--- src/rtl/shift_sequencer.sv ---
// ============================================================================
// shift_sequencer: load/shift/done sequencer for the 8-bit shift register
// Rev 1.0 - initial release
// ============================================================================
`default_nettype none

module shift_sequencer #(
  parameter int WIDTH = 8,
  parameter int AMT_W = 3
) (
  input  logic             clk,
  input  logic             resetn,
  input  logic             start,
  input  logic [WIDTH-1:0] operand,
  input  logic             dir,
  input  logic [1:0]       mode,
  input  logic [AMT_W-1:0] amount,
  input  logic [WIDTH-1:0] reg_q,
  output logic [WIDTH-1:0] reg_load_data,
  output logic [1:0]       reg_shift,
  output logic             reg_d0,
  output logic             busy,
  output logic             done,
  output logic [WIDTH-1:0] result,
  output logic             carry_out
);

  typedef enum logic [1:0] {
    S_IDLE  = 2'd0,
    S_LOAD  = 2'd1,
    S_SHIFT = 2'd2,
    S_DONE  = 2'd3
  } state_t;

  localparam logic [1:0] CMD_HOLD  = 2'b00;
  localparam logic [1:0] CMD_RIGHT = 2'b01;
  localparam logic [1:0] CMD_LEFT  = 2'b10;
  localparam logic [1:0] CMD_LOAD  = 2'b11;

  state_t           state_q;
  logic [WIDTH-1:0] load_data_q;
  logic             dir_q;
  logic [1:0]       mode_q;
  logic [AMT_W-1:0] cnt_q;
  logic [1:0]       reg_shift_q;
  logic             busy_q;
  logic             done_q;
  logic [WIDTH-1:0] result_q;
  logic             carry_q;

  logic             fill_d;
  logic [WIDTH-1:0] shifted_d;
  logic             out_bit_d;

  always_comb begin
    fill_d = 1'b0;
    if (state_q == S_SHIFT) begin
      if (!dir_q) begin
        case (mode_q)
          2'b01:   fill_d = reg_q[WIDTH-1];
          2'b10:   fill_d = reg_q[0];
          default: fill_d = 1'b0;
        endcase
      end else begin
        fill_d = (mode_q == 2'b10) ? reg_q[WIDTH-1] : 1'b0;
      end
    end
  end

  // Value the register will hold after this cycle's shift; lets result be
  // registered on entry to DONE so it is visible in the done cycle itself.
  assign shifted_d = dir_q ? {reg_q[WIDTH-2:0], fill_d} : {fill_d, reg_q[WIDTH-1:1]};
  assign out_bit_d = dir_q ? reg_q[WIDTH-1] : reg_q[0];

  always_ff @(posedge clk or negedge resetn) begin
    if (!resetn) begin
      state_q     <= S_IDLE;
      load_data_q <= '0;
      dir_q       <= 1'b0;
      mode_q      <= 2'b00;
      cnt_q       <= '0;
      reg_shift_q <= CMD_HOLD;
      busy_q      <= 1'b0;
      done_q      <= 1'b0;
      result_q    <= '0;
      carry_q     <= 1'b0;
    end else begin
      done_q <= 1'b0;
      case (state_q)
        S_IDLE: begin
          if (start) begin
            load_data_q <= operand;
            dir_q       <= dir;
            mode_q      <= mode;
            cnt_q       <= amount;
            reg_shift_q <= CMD_LOAD;
            busy_q      <= 1'b1;
            state_q     <= S_LOAD;
          end
        end
        S_LOAD: begin
          carry_q <= 1'b0;
          if (cnt_q == '0) begin
            reg_shift_q <= CMD_HOLD;
            busy_q      <= 1'b0;
            done_q      <= 1'b1;
            result_q    <= load_data_q;
            state_q     <= S_DONE;
          end else begin
            reg_shift_q <= dir_q ? CMD_LEFT : CMD_RIGHT;
            state_q     <= S_SHIFT;
          end
        end
        S_SHIFT: begin
          carry_q <= out_bit_d;
          cnt_q   <= cnt_q - AMT_W'(1);
          if (cnt_q == AMT_W'(1)) begin
            reg_shift_q <= CMD_HOLD;
            busy_q      <= 1'b0;
            done_q      <= 1'b1;
            result_q    <= shifted_d;
            state_q     <= S_DONE;
          end
        end
        S_DONE: begin
          state_q <= S_IDLE;
        end
        default: begin
          reg_shift_q <= CMD_HOLD;
          busy_q      <= 1'b0;
          state_q     <= S_IDLE;
        end
      endcase
    end
  end

  assign reg_load_data = load_data_q;
  assign reg_shift     = reg_shift_q;
  assign reg_d0        = fill_d;
  assign busy          = busy_q;
  assign done          = done_q;
  assign result        = result_q;
  assign carry_out     = carry_q;

endmodule

`default_nettype wire

--- config.mk ---
export PLATFORM = asap7
export DESIGN_NAME = shift_sequencer
export DESIGN_NICKNAME = d
export VERILOG_FILES = /design/src/rtl/shift_sequencer.sv
export SDC_FILE = /design/constraint.sdc
export NUM_CORES = 1
export LEC_CHECK = 0
export BUFFER_PORTS_ARGS = -buffer_cell BUFx2_ASAP7_75t_R
export CAP_MARGIN = 20
export CELL_PAD_IN_SITES_DETAIL_PLACEMENT = 2
export CELL_PAD_IN_SITES_GLOBAL_PLACEMENT = 2
export CORE_UTILIZATION = 31
export CORNER = WC
export CTS_CLUSTER_DIAMETER = 20
export DETAILED_ROUTE_END_ITERATION = 10
export MAX_ROUTING_LAYER = M5
export PLACE_DENSITY = 0.88
export SLEW_MARGIN = 20
export SYNTH_ARGS = -nofsm -noshare
export SYNTH_HDL_FRONTEND = slang
export SYNTH_SLANG_ARGS = --single-unit
export TNS_END_PERCENT = 5
--- constraint.sdc ---
# times in ps, capacitances in fF
create_clock -name clk -period 310 [get_ports clk]
set_input_delay 15.5 -clock clk [delete_from_list [all_inputs] [get_ports clk]]
set_output_delay 15.5 -clock clk [all_outputs]
set_load 1 [all_outputs]
==> flow_metrics.env, run 1 <==
export IMPL_status="complete, but fails checks"
export IMPL_failed_checks="setup timing"
export IMPL_die_w_um=10.8
export IMPL_cp_cell_sequence="BUFx3 -> OR3x1 -> AO21x2 -> BUFx6f -> AO21x1 -> OAI22x1"
export IMPL_power_frac_seq_pct=31.1
export IMPL_swShare_pct=38.8
export IMPL_final_common_cell="BUFx2"
export IMPL_finalHoldViolations=0
export IMPL_drcViolationCount=0
export IMPL_rrSetupSlack_ps=-71
export IMPL_r2r_end="result[7]"
export IMPL_grt_overflow_total=0
export IMPL_initialDrtViolationCount=17
export IMPL_reg2reg_from="state_q[1]"
export IMPL_cts_tree="done"
export IMPL_synth_area_leader_cell="DFFASRHQNx1"
export IMPL_setup_slack_ps=-70.9
export IMPL_start_util_pct=31.7
export IMPL_synth_seq_cells=29
export IMPL_die_area_um2=116
export IMPL_post_route_cells_drive_above_1_share_pct=46.7
export IMPL_cap_viol_max_count=0
export IMPL_area_delta_synth_final_pct=45.7
export IMPL_fin_skew_ps=9.01
export IMPL_min_period_over_period_pct=123
export IMPL_period_needed_ps=381
export IMPL_relSlewSlack_pct=38.0
export IMPL_core_area_um2=75.6
export IMPL_rows=32
export IMPL_grt_pass1_wl_um=1090
export IMPL_clock_sinks=29
export IMPL_postSynthAreaPerCell_um2=0.140
export IMPL_intPower_uw=360
export IMPL_cp_top_family="flip-flops"
export IMPL_final_area_um2=34.9
export IMPL_worstRegToRegCells=6
export IMPL_mostFrequentLayoutCells="96 x BUFx2, 31 x INVx1, 29 x DFFASRHQNx1, 29 x TIEHIx1, 19 x AO21x1"
export IMPL_worstMarginPinSlew_ps=198
export IMPL_slowest_stage="DFFASRHQNx1"
export IMPL_avgViaCountPerCell=5.58
export IMPL_ir_drop_v=0.00315
export IMPL_syn_area_um2=23.9
export IMPL_antennaDiodeCount=0
export IMPL_layout_nets=326
export IMPL_crit_buf_inv=2
export IMPL_path_depth=6
export IMPL_p_comb_share_pct=59.3
export IMPL_seq_area_frac_synth_pct=45.9
export IMPL_cts_buffers=5
export IMPL_grt_pass1_vias=2171
export IMPL_multi_input_area_um2=10.0
export IMPL_leakagePower_nw=336
export IMPL_track_usage_pct=10.1
export IMPL_place_gp_congestion=0.583
export IMPL_synthDistinctLibCells=26
export IMPL_finalSetupViolations=27
export IMPL_cp_arrival_ps=427
export IMPL_wirelength_um=717
export IMPL_critical_path_max_fanout=3
export IMPL_critical_path_class="register to register"
export IMPL_switchingPower_uw=228
export IMPL_wl_per_cell_um=1.96
export IMPL_hold_path_class="primary input to register"
export IMPL_cp_required_ps=356
export IMPL_startpoint="state_q[1]"
export IMPL_register_area_um2=11.0
export IMPL_cpPeakStageDelay_ps=125
export IMPL_pin_count=47
export IMPL_die_h_um=10.8
export IMPL_cp_end_kind="register"
export IMPL_clock_latency_ps=76
export IMPL_rsz0062_at_grt="true"
export IMPL_num_vias=2043
export IMPL_clock_path_buffers=2
export IMPL_dp_hpwl_um=440
export IMPL_synthTopCellsByArea="DFFASRHQNx1 46%, AO21x1 7.3%, AOI211x1 6.6%"
export IMPL_tns_ps=-1588
export IMPL_fill_cells=516
export IMPL_fmax_mhz=2630
export IMPL_clockPowerShare_pct=9.6
export IMPL_postPlaceCellArea_um2=31.2
export IMPL_synthCells=171
export IMPL_startpoint_type="register"
export IMPL_numPortBuffers=46
export IMPL_grt_max_degree=30
export IMPL_yosysWarnings=1
export IMPL_synth_top_area_share_pct=45.9
export IMPL_postRouteAntennaNets=0
export IMPL_clockRootBuffer="BUFx2"
export IMPL_p_per_area_nw_per_um2=16900
export IMPL_first_pass_iters=3
export IMPL_finalMaxSlewViolations=0
export IMPL_endpoint="result[7]"
export IMPL_htreeDepth=2
export IMPL_cts_clk_slew_worst_paths_ps=49
## Yosys cell counts
cell type and instances:
NAND2x1 9, AND3x1 6, NOR2x1 15, OA21x2 8, OR2x2 2, AO22x1 2, INVx1 33, AO21x2 2
OAI22x1 2, XOR2x2 1, AND4x1 2, AO21x1 20, TIEHIx1 1, BUFx12f 2, AO221x1 2, AND2x2 3
DFFASRHQNx1 29, OAI21x1 3, OA211x2 6, INVx5 1, AOI211x1 9, BUFx2 4, BUFx3 3, INVx2 1
OR3x1 3, BUFx6f 2
## layout make-up
class,instances,area share [%]
repair buffers,106,24.2
well taps,64,5.35
inverters,35,4.72
tie cells,29,3.64
clock inverters,1,0.209
multi-input cells,95,28.7
clock buffers,7,1.76
flip-flops and latches,29,31.5
## power by group through the flow
stage	clock network, mW	registers, mW	logic [mW]
6_report	0.0563	0.183	0.349
5_1_grt	0.0590	0.186	0.365
4_1_cts	0.0556	0.182	0.339
3_5_place_dp	0	0.186	0.310
3_3_place_gp	0	0.184	0.304
2_1_floorplan	0	0.181	0.224
## state kept, by name, summed over array words and instances (netlist names)
register and count:
done 1, result 8, carry_out 1, reg_load_data 8, mode_q 2, state_q 2, busy 1, cnt_q 3
dir_q 1, reg_shift 2
## logic make-up after synthesis
logic type | Yosys count | synth area share [%]
AO/OA/AOI/OAI | 54 | 26.1
AND/OR/NAND/NOR | 40 | 14.7
other | 1 | 0.183
XOR/XNOR | 1 | 0.670
flip-flops | 29 | 45.9
buffers and inverters | 46 | 12.4
## worst min-delay path: stages
cell and delay (ps):
BUFx2 27, AOI211x1 22, AOI211x1 17, AO21x1 27
## metrics by stage
stage / power [mW] / util (%) / hold WS (ps) / cells / setup WS (ps)
finish: 0.588 / 46.2 / 1.18 / 366 / -70.9
global route: 0.610 / 46.2 / 1.08 / 366 / -75.4
CTS: 0.576 / 45.9 / 0.949 / 365 / -59.4
detailed placement: 0.496 / 41.3 / 52.3 / 322 / -39.7
global placement: 0.488 / 41.3 / 52.0 / 322 / -33.2
floorplan: 0.405 / - / -12.7 / 199 / -46.0
## per-layer routing
layer	up-vias	track usage, %	part of all wire (%)	wire, µm
M1	786	-	-	-
M2	1132	15.0	37	262
M3	95	17.8	53	383
M4	30	2.00	4.7	34
M5	0	2.67	5.0	36
M6	0	-	0	0
M7	-	-	0	0
## repair_timing
action                     4_1_cts  5_1_grt
hold buffers                    27        0
setup endpoints to repair       27       27
gates cloned                     1        0
gates resized for setup         11        5
pin swaps                        5        5
setup buffers                    7        1
hold endpoints to repair        42        0
## worst min-delay path by stage
stage / slack (ps) / to / cells past startpoint / startpoint
after global routing: 1 / result[0] / 4 / reg_q[1]
final: 1 / result[0] / 4 / reg_q[1]
after CTS: 0.9 / result[0] / 4 / reg_q[1]
after floorplan: -13 / busy / 0 / resetn
after detailed placement: 52 / reg_load_data[0] / 2 / operand[0]
after global placement: 52 / mode_q[1] / 2 / mode[1]
Power figures use the tool's default switching activity.
==> run 2, diff against run 1 <==
Settings changed: PLACE_DENSITY 0.88 to not set, PLACE_DENSITY_LB_ADDON set to 0.1.
==> run 2 against run 1 <==
Against the previous run: the run still ends with setup timing unresolved; via count is 3.4% lower; clock skew is 1.3 ps lower; utilization is 0.23 points lower; non-clock buffer count stayed put; largest power group unchanged; fmax is 5.9% higher; register-to-register slack better by 27 ps.
==> flow_metrics.env, run 2 (synthesis results as in run 1) <==
export IMPL_status="complete, but fails checks"
export IMPL_cap_viol_max_count=0
export IMPL_area_delta_synth_final_pct=45.0
export IMPL_switchingPower_uw=212
export IMPL_p_per_area_nw_per_um2=16300
export IMPL_fill_cells=551
export IMPL_rsz0062_at_grt="true"
export IMPL_min_period_over_period_pct=116
export IMPL_tns_ps=-734
export IMPL_start_util_pct=31.7
export IMPL_p_comb_share_pct=58.1
export IMPL_cp_required_ps=295
export IMPL_num_vias=1973
export IMPL_cp_arrival_ps=344
export IMPL_finalMaxSlewViolations=0
export IMPL_fmax_mhz=2780
export IMPL_swShare_pct=37.5
export IMPL_die_area_um2=116
export IMPL_reg2reg_from="state_q[1]"
export IMPL_drcViolationCount=0
export IMPL_setup_slack_ps=-49.6
export IMPL_clock_latency_ps=76
export IMPL_first_pass_iters=3
export IMPL_hold_path_class="primary input to register"
export IMPL_holdCritStartpoint="reg_q[6]"
export IMPL_layout_nets=326
export IMPL_clockPowerShare_pct=9.9
export IMPL_place_gp_congestion=0.546
export IMPL_grt_overflow_total=0
export IMPL_core_area_um2=75.6
export IMPL_wl_m2_um=230
export IMPL_cts_clk_slew_worst_paths_ps=48
export IMPL_period_needed_ps=360
export IMPL_hold_depth=4
export IMPL_final_common_cell="BUFx2"
export IMPL_numPortBuffers=46
export IMPL_rows=32
export IMPL_r2r_end="result[5]"
export IMPL_htreeDepth=2
export IMPL_grt_pass1_wl_um=955
export IMPL_startpoint_type="register"
export IMPL_clock_sinks=29
export IMPL_critical_path_class="register to output port"
export IMPL_track_usage_pct=8.71
export IMPL_antennaDiodeCount=0
export IMPL_finalHoldViolations=0
export IMPL_post_route_cells_drive_above_1_share_pct=46.4
export IMPL_total_power_uw=565
export IMPL_worstRegToRegCells=6
export IMPL_cts_buffers=5
export IMPL_grt_max_degree=30
export IMPL_intPower_uw=353
export IMPL_dr_wl_m4_um=34
export IMPL_fin_util_pct=45.9
export IMPL_cp_end_kind="output port"
export IMPL_whs_endpoint="result[7]"
export IMPL_die_w_um=10.8
export IMPL_final_area_um2=34.7
export IMPL_postRouteAntennaNets=0
export IMPL_leakagePower_nw=332
export IMPL_postPlaceCellArea_um2=31.2
export IMPL_finalSetupViolations=26
export IMPL_clock_path_buffers=2
export IMPL_critical_path_max_fanout=4
export IMPL_fin_skew_ps=7.72
export IMPL_ir_drop_v=0.00295
export IMPL_mostFrequentLayoutCells="97 x BUFx2, 32 x INVx1, 29 x DFFASRHQNx1, 29 x TIEHIx1, 20 x AO21x1"
export IMPL_pin_count=47
export IMPL_route_m3_wl_um=303
export IMPL_wl_per_cell_um=1.63
export IMPL_dp_hpwl_um=423
export IMPL_grt_pass1_vias=2090
export IMPL_power_frac_seq_pct=32.0
export IMPL_initialDrtViolationCount=41
export IMPL_wirelength_um=597
export IMPL_worstMarginPinSlew_ps=205
export IMPL_die_h_um=10.8
export IMPL_rrSetupSlack_ps=-44
export IMPL_avgViaCountPerCell=5.39
export IMPL_cts_tree="done"
export IMPL_failed_checks="setup timing"
export IMPL_relSlewSlack_pct=36.0
export IMPL_hold_ws_ps=4.89
export IMPL_clockRootBuffer="BUFx2"
## run 2: worst max path at each step
stage                endpoint  cells past startpoint        from  slack (ps)
floorplan           result[5]                      7  state_q[1]         -46
global route           reg_d0                      5   mode_q[0]         -65
global placement    result[7]                      6  state_q[1]         -35
finish                 reg_d0                      5   mode_q[0]         -50
detailed placement  result[0]                      6  state_q[1]         -38
CTS                    reg_d0                      5   mode_q[0]         -50
## run 2: worst max-delay path: stages, from the launching register on
cell	delay (ps)
DFFASRHQNx1	116
INVx1	23
AND3x1	38
OA21x2	33
OA21x2	32
BUFx3	25
## run 2: metrics by stage
stage	setup slack [ps]	instances
after global placement	-34.6	323
after floorplan	-46.0	199
after global routing	-64.8	366
after CTS	-50.2	364
after detailed placement	-37.8	323
final	-49.6	366
## run 2: cell type report
cell class                 count  area, µm²  share of cell area, %
clock buffer                   7      0.612                   1.76
clock inverter                 1     0.0729                  0.210
inverter                      35       1.63                   4.70
multi-input combinational     95       9.94                   28.6
sequential                    29       11.0                   31.7
tap                           64       1.87                   5.38
tie                           29       1.27                   3.65
timing repair buffer         106       8.33                   24.0
## run 2: per-layer routing
layer,track usage [%],vias to the layer above,share of wire (%)
M1,-,786,-
M2,13.1,1092,39
M3,14.4,68,51
M4,2.57,27,5.7
M5,2.48,0,4.7
M6,-,0,0
M7,-,-,0
## run 2: timing repair
item	CTS	global route
pin swaps	9	2
setup buffers	7	0
resized for setup	10	3
setup endpoints to repair	26	26
hold endpoints to repair	42	2
hold buffers	26	2
## run 2: power groups by stage
stage	Combinational (mW)	Clock (mW)	Sequential [mW]
6_report	0.328	0.0559	0.181
5_1_grt	0.348	0.0593	0.184
4_1_cts	0.327	0.0565	0.181
3_5_place_dp	0.308	0	0.184
3_3_place_gp	0.305	0	0.184
2_1_floorplan	0.224	0	0.181
==> run 3, diff against run 2 <==
==> constraint.sdc (replaced) <==
# times in ps, capacitances in fF
create_clock -name clk -period 310 [get_ports clk]
set_input_delay 46.5 -clock clk [delete_from_list [all_inputs] [get_ports clk]]
set_output_delay 46.5 -clock clk [all_outputs]
set_load 1 [all_outputs]
==> run 3 against run 2 <==
Against the previous run: clock power fell by 0.9%; register-to-register slack worse by 19 ps; utilization is 0.89 points lower; critical path type unchanged; largest cell class unchanged; cell count shrank 4.1%; wire length shrank 3.9%; the run still ends with setup timing unresolved; sequential power barely moved.
==> flow_metrics.env, run 3 (synthesis results as in run 1) <==
export IMPL_tns_ps=-1031
export IMPL_final_area_um2=34.0
export IMPL_postRouteAntennaNets=0
export IMPL_dp_cells=325
export IMPL_crit_top_cell="OA21x2"
export IMPL_die_area_um2=116
export IMPL_cp_end_kind="output port"
export IMPL_grt_max_degree=30
export IMPL_grt_overflow_total=0
export IMPL_start_util_pct=31.7
export IMPL_antennaDiodeCount=0
export IMPL_hold_path_class="primary input to register"
export IMPL_p_per_area_nw_per_um2=17000
export IMPL_place_gp_congestion=0.575
export IMPL_slowest_stage="DFFASRHQNx1"
export IMPL_cp_required_ps=264
export IMPL_pin_count=47
export IMPL_numPortBuffers=46
export IMPL_fin_util_pct=45.0
export IMPL_cap_viol_max_count=0
export IMPL_path_depth=5
export IMPL_total_power_uw=580
export IMPL_postPlaceCellArea_um2=31.3
export IMPL_rrSetupSlack_ps=-63
export IMPL_mostFrequentLayoutCells="76 x BUFx2, 33 x INVx1, 29 x DFFASRHQNx1, 29 x TIEHIx1, 20 x AO21x1"
export IMPL_cp_cell_sequence="INVx1 -> AND3x1 -> OA21x2 -> OA21x2 -> BUFx3"
export IMPL_startpoint_type="register"
export IMPL_clockRootBuffer="BUFx2"
export IMPL_core_area_um2=75.6
export IMPL_area_delta_synth_final_pct=42.2
export IMPL_num_vias=1928
export IMPL_final_common_cell="BUFx2"
export IMPL_first_pass_iters=2
export IMPL_die_w_um=10.8
export IMPL_clock_sinks=29
export IMPL_whs_endpoint="result[7]"
export IMPL_holdCritStartpoint="reg_q[6]"
export IMPL_hold_depth=3
export IMPL_dp_hpwl_um=444
export IMPL_setup_slack_ps=-76.4
export IMPL_worstMarginPinSlew_ps=197
export IMPL_instances_no_fill=351
export IMPL_post_route_cells_drive_above_1_share_pct=43.6
export IMPL_cp_arrival_ps=340
export IMPL_relSlewSlack_pct=38.6
export IMPL_r2r_end="result[6]"
export IMPL_wl_per_cell_um=1.64
export IMPL_status="complete, but fails checks"
export IMPL_rows=32
export IMPL_finalSetupViolations=26
export IMPL_drcViolationCount=0
export IMPL_finalMaxSlewViolations=0
export IMPL_finalHoldViolations=0
export IMPL_grt_pass1_wl_um=944
export IMPL_reg2reg_from="state_q[1]"
export IMPL_worstRegToRegCells=6
export IMPL_crit_buf_inv=2
export IMPL_leakagePower_nw=326
export IMPL_ir_drop_v=0.00259
export IMPL_failed_checks="setup timing"
export IMPL_die_h_um=10.8
export IMPL_min_period_over_period_pct=125
export IMPL_fin_skew_ps=6.10
export IMPL_avgViaCountPerCell=5.49
export IMPL_rsz0062_at_grt="true"
export IMPL_critical_path_class="register to output port"
export IMPL_fmax_mhz=2590
export IMPL_wirelength_um=574
export IMPL_period_needed_ps=386
export IMPL_cts_buffers=5
export IMPL_critical_path_max_fanout=3
export IMPL_hold_ws_ps=10.9
export IMPL_cp_top_family="flip-flops"
export IMPL_cts_clk_slew_worst_paths_ps=43
export IMPL_track_usage_pct=8.68
export IMPL_cts_tree="done"
export IMPL_grt_pass1_vias=2004
export IMPL_initialDrtViolationCount=31
export IMPL_clock_latency_ps=75
export IMPL_clock_path_buffers=2
export IMPL_htreeDepth=2
export IMPL_layout_nets=311
export IMPL_fill_cells=528
export IMPL_place_ws_ps=-41.1
export IMPL_cpPeakStageDelay_ps=108
==> run 3: metal layers <==
layer	GRT usage, %	share of wire, %	wire, µm
M7	-	0	0
M6	-	0	0
M5	2.63	4.5	26
M4	2.99	7.0	40
M3	13.7	49	280
M2	13.2	40	227
==> run 3: worst max path at each step <==
stage                          start        end  slack [ps]
after floorplan           state_q[1]  result[5]         -46
after global placement    state_q[1]       busy         -35
after detailed placement  state_q[1]  result[7]         -41
after CTS                  mode_q[1]     reg_d0         -81
after global routing       mode_q[1]     reg_d0         -98
final                      mode_q[1]     reg_d0         -76
==> run 3: tightest hold or removal path, stage by stage <==
cell and delay [ps]:
BUFx2 27, AOI211x1 26, OAI22x1 15
==> run 3: timing repair <==
action	in CTS	in global routing
pin swaps	6	3
hold buffers	11	1
endpoints found under the hold margin	11	7
endpoints found under the setup margin	27	31
setup buffers	6	0
resized for setup	19	6
==> run 3: final cells by class <==
cell class	instances	area, µm²	share of cell area (%)
clock buffer	7	0.612	1.80
clock inverter	1	0.0729	0.214
inverter	35	1.62	4.75
multi-input combinational	95	10.1	29.6
sequential	29	11.0	32.3
tap	64	1.87	5.48
tie	29	1.27	3.73
timing repair buffer	91	7.55	22.2
==> run 3: where the power goes <==
part           internal, mW  switching, mW  leakage (nW)
clock network        0.0248         0.0306          10.0
logic                 0.190          0.154           248
registers             0.150         0.0301          67.9
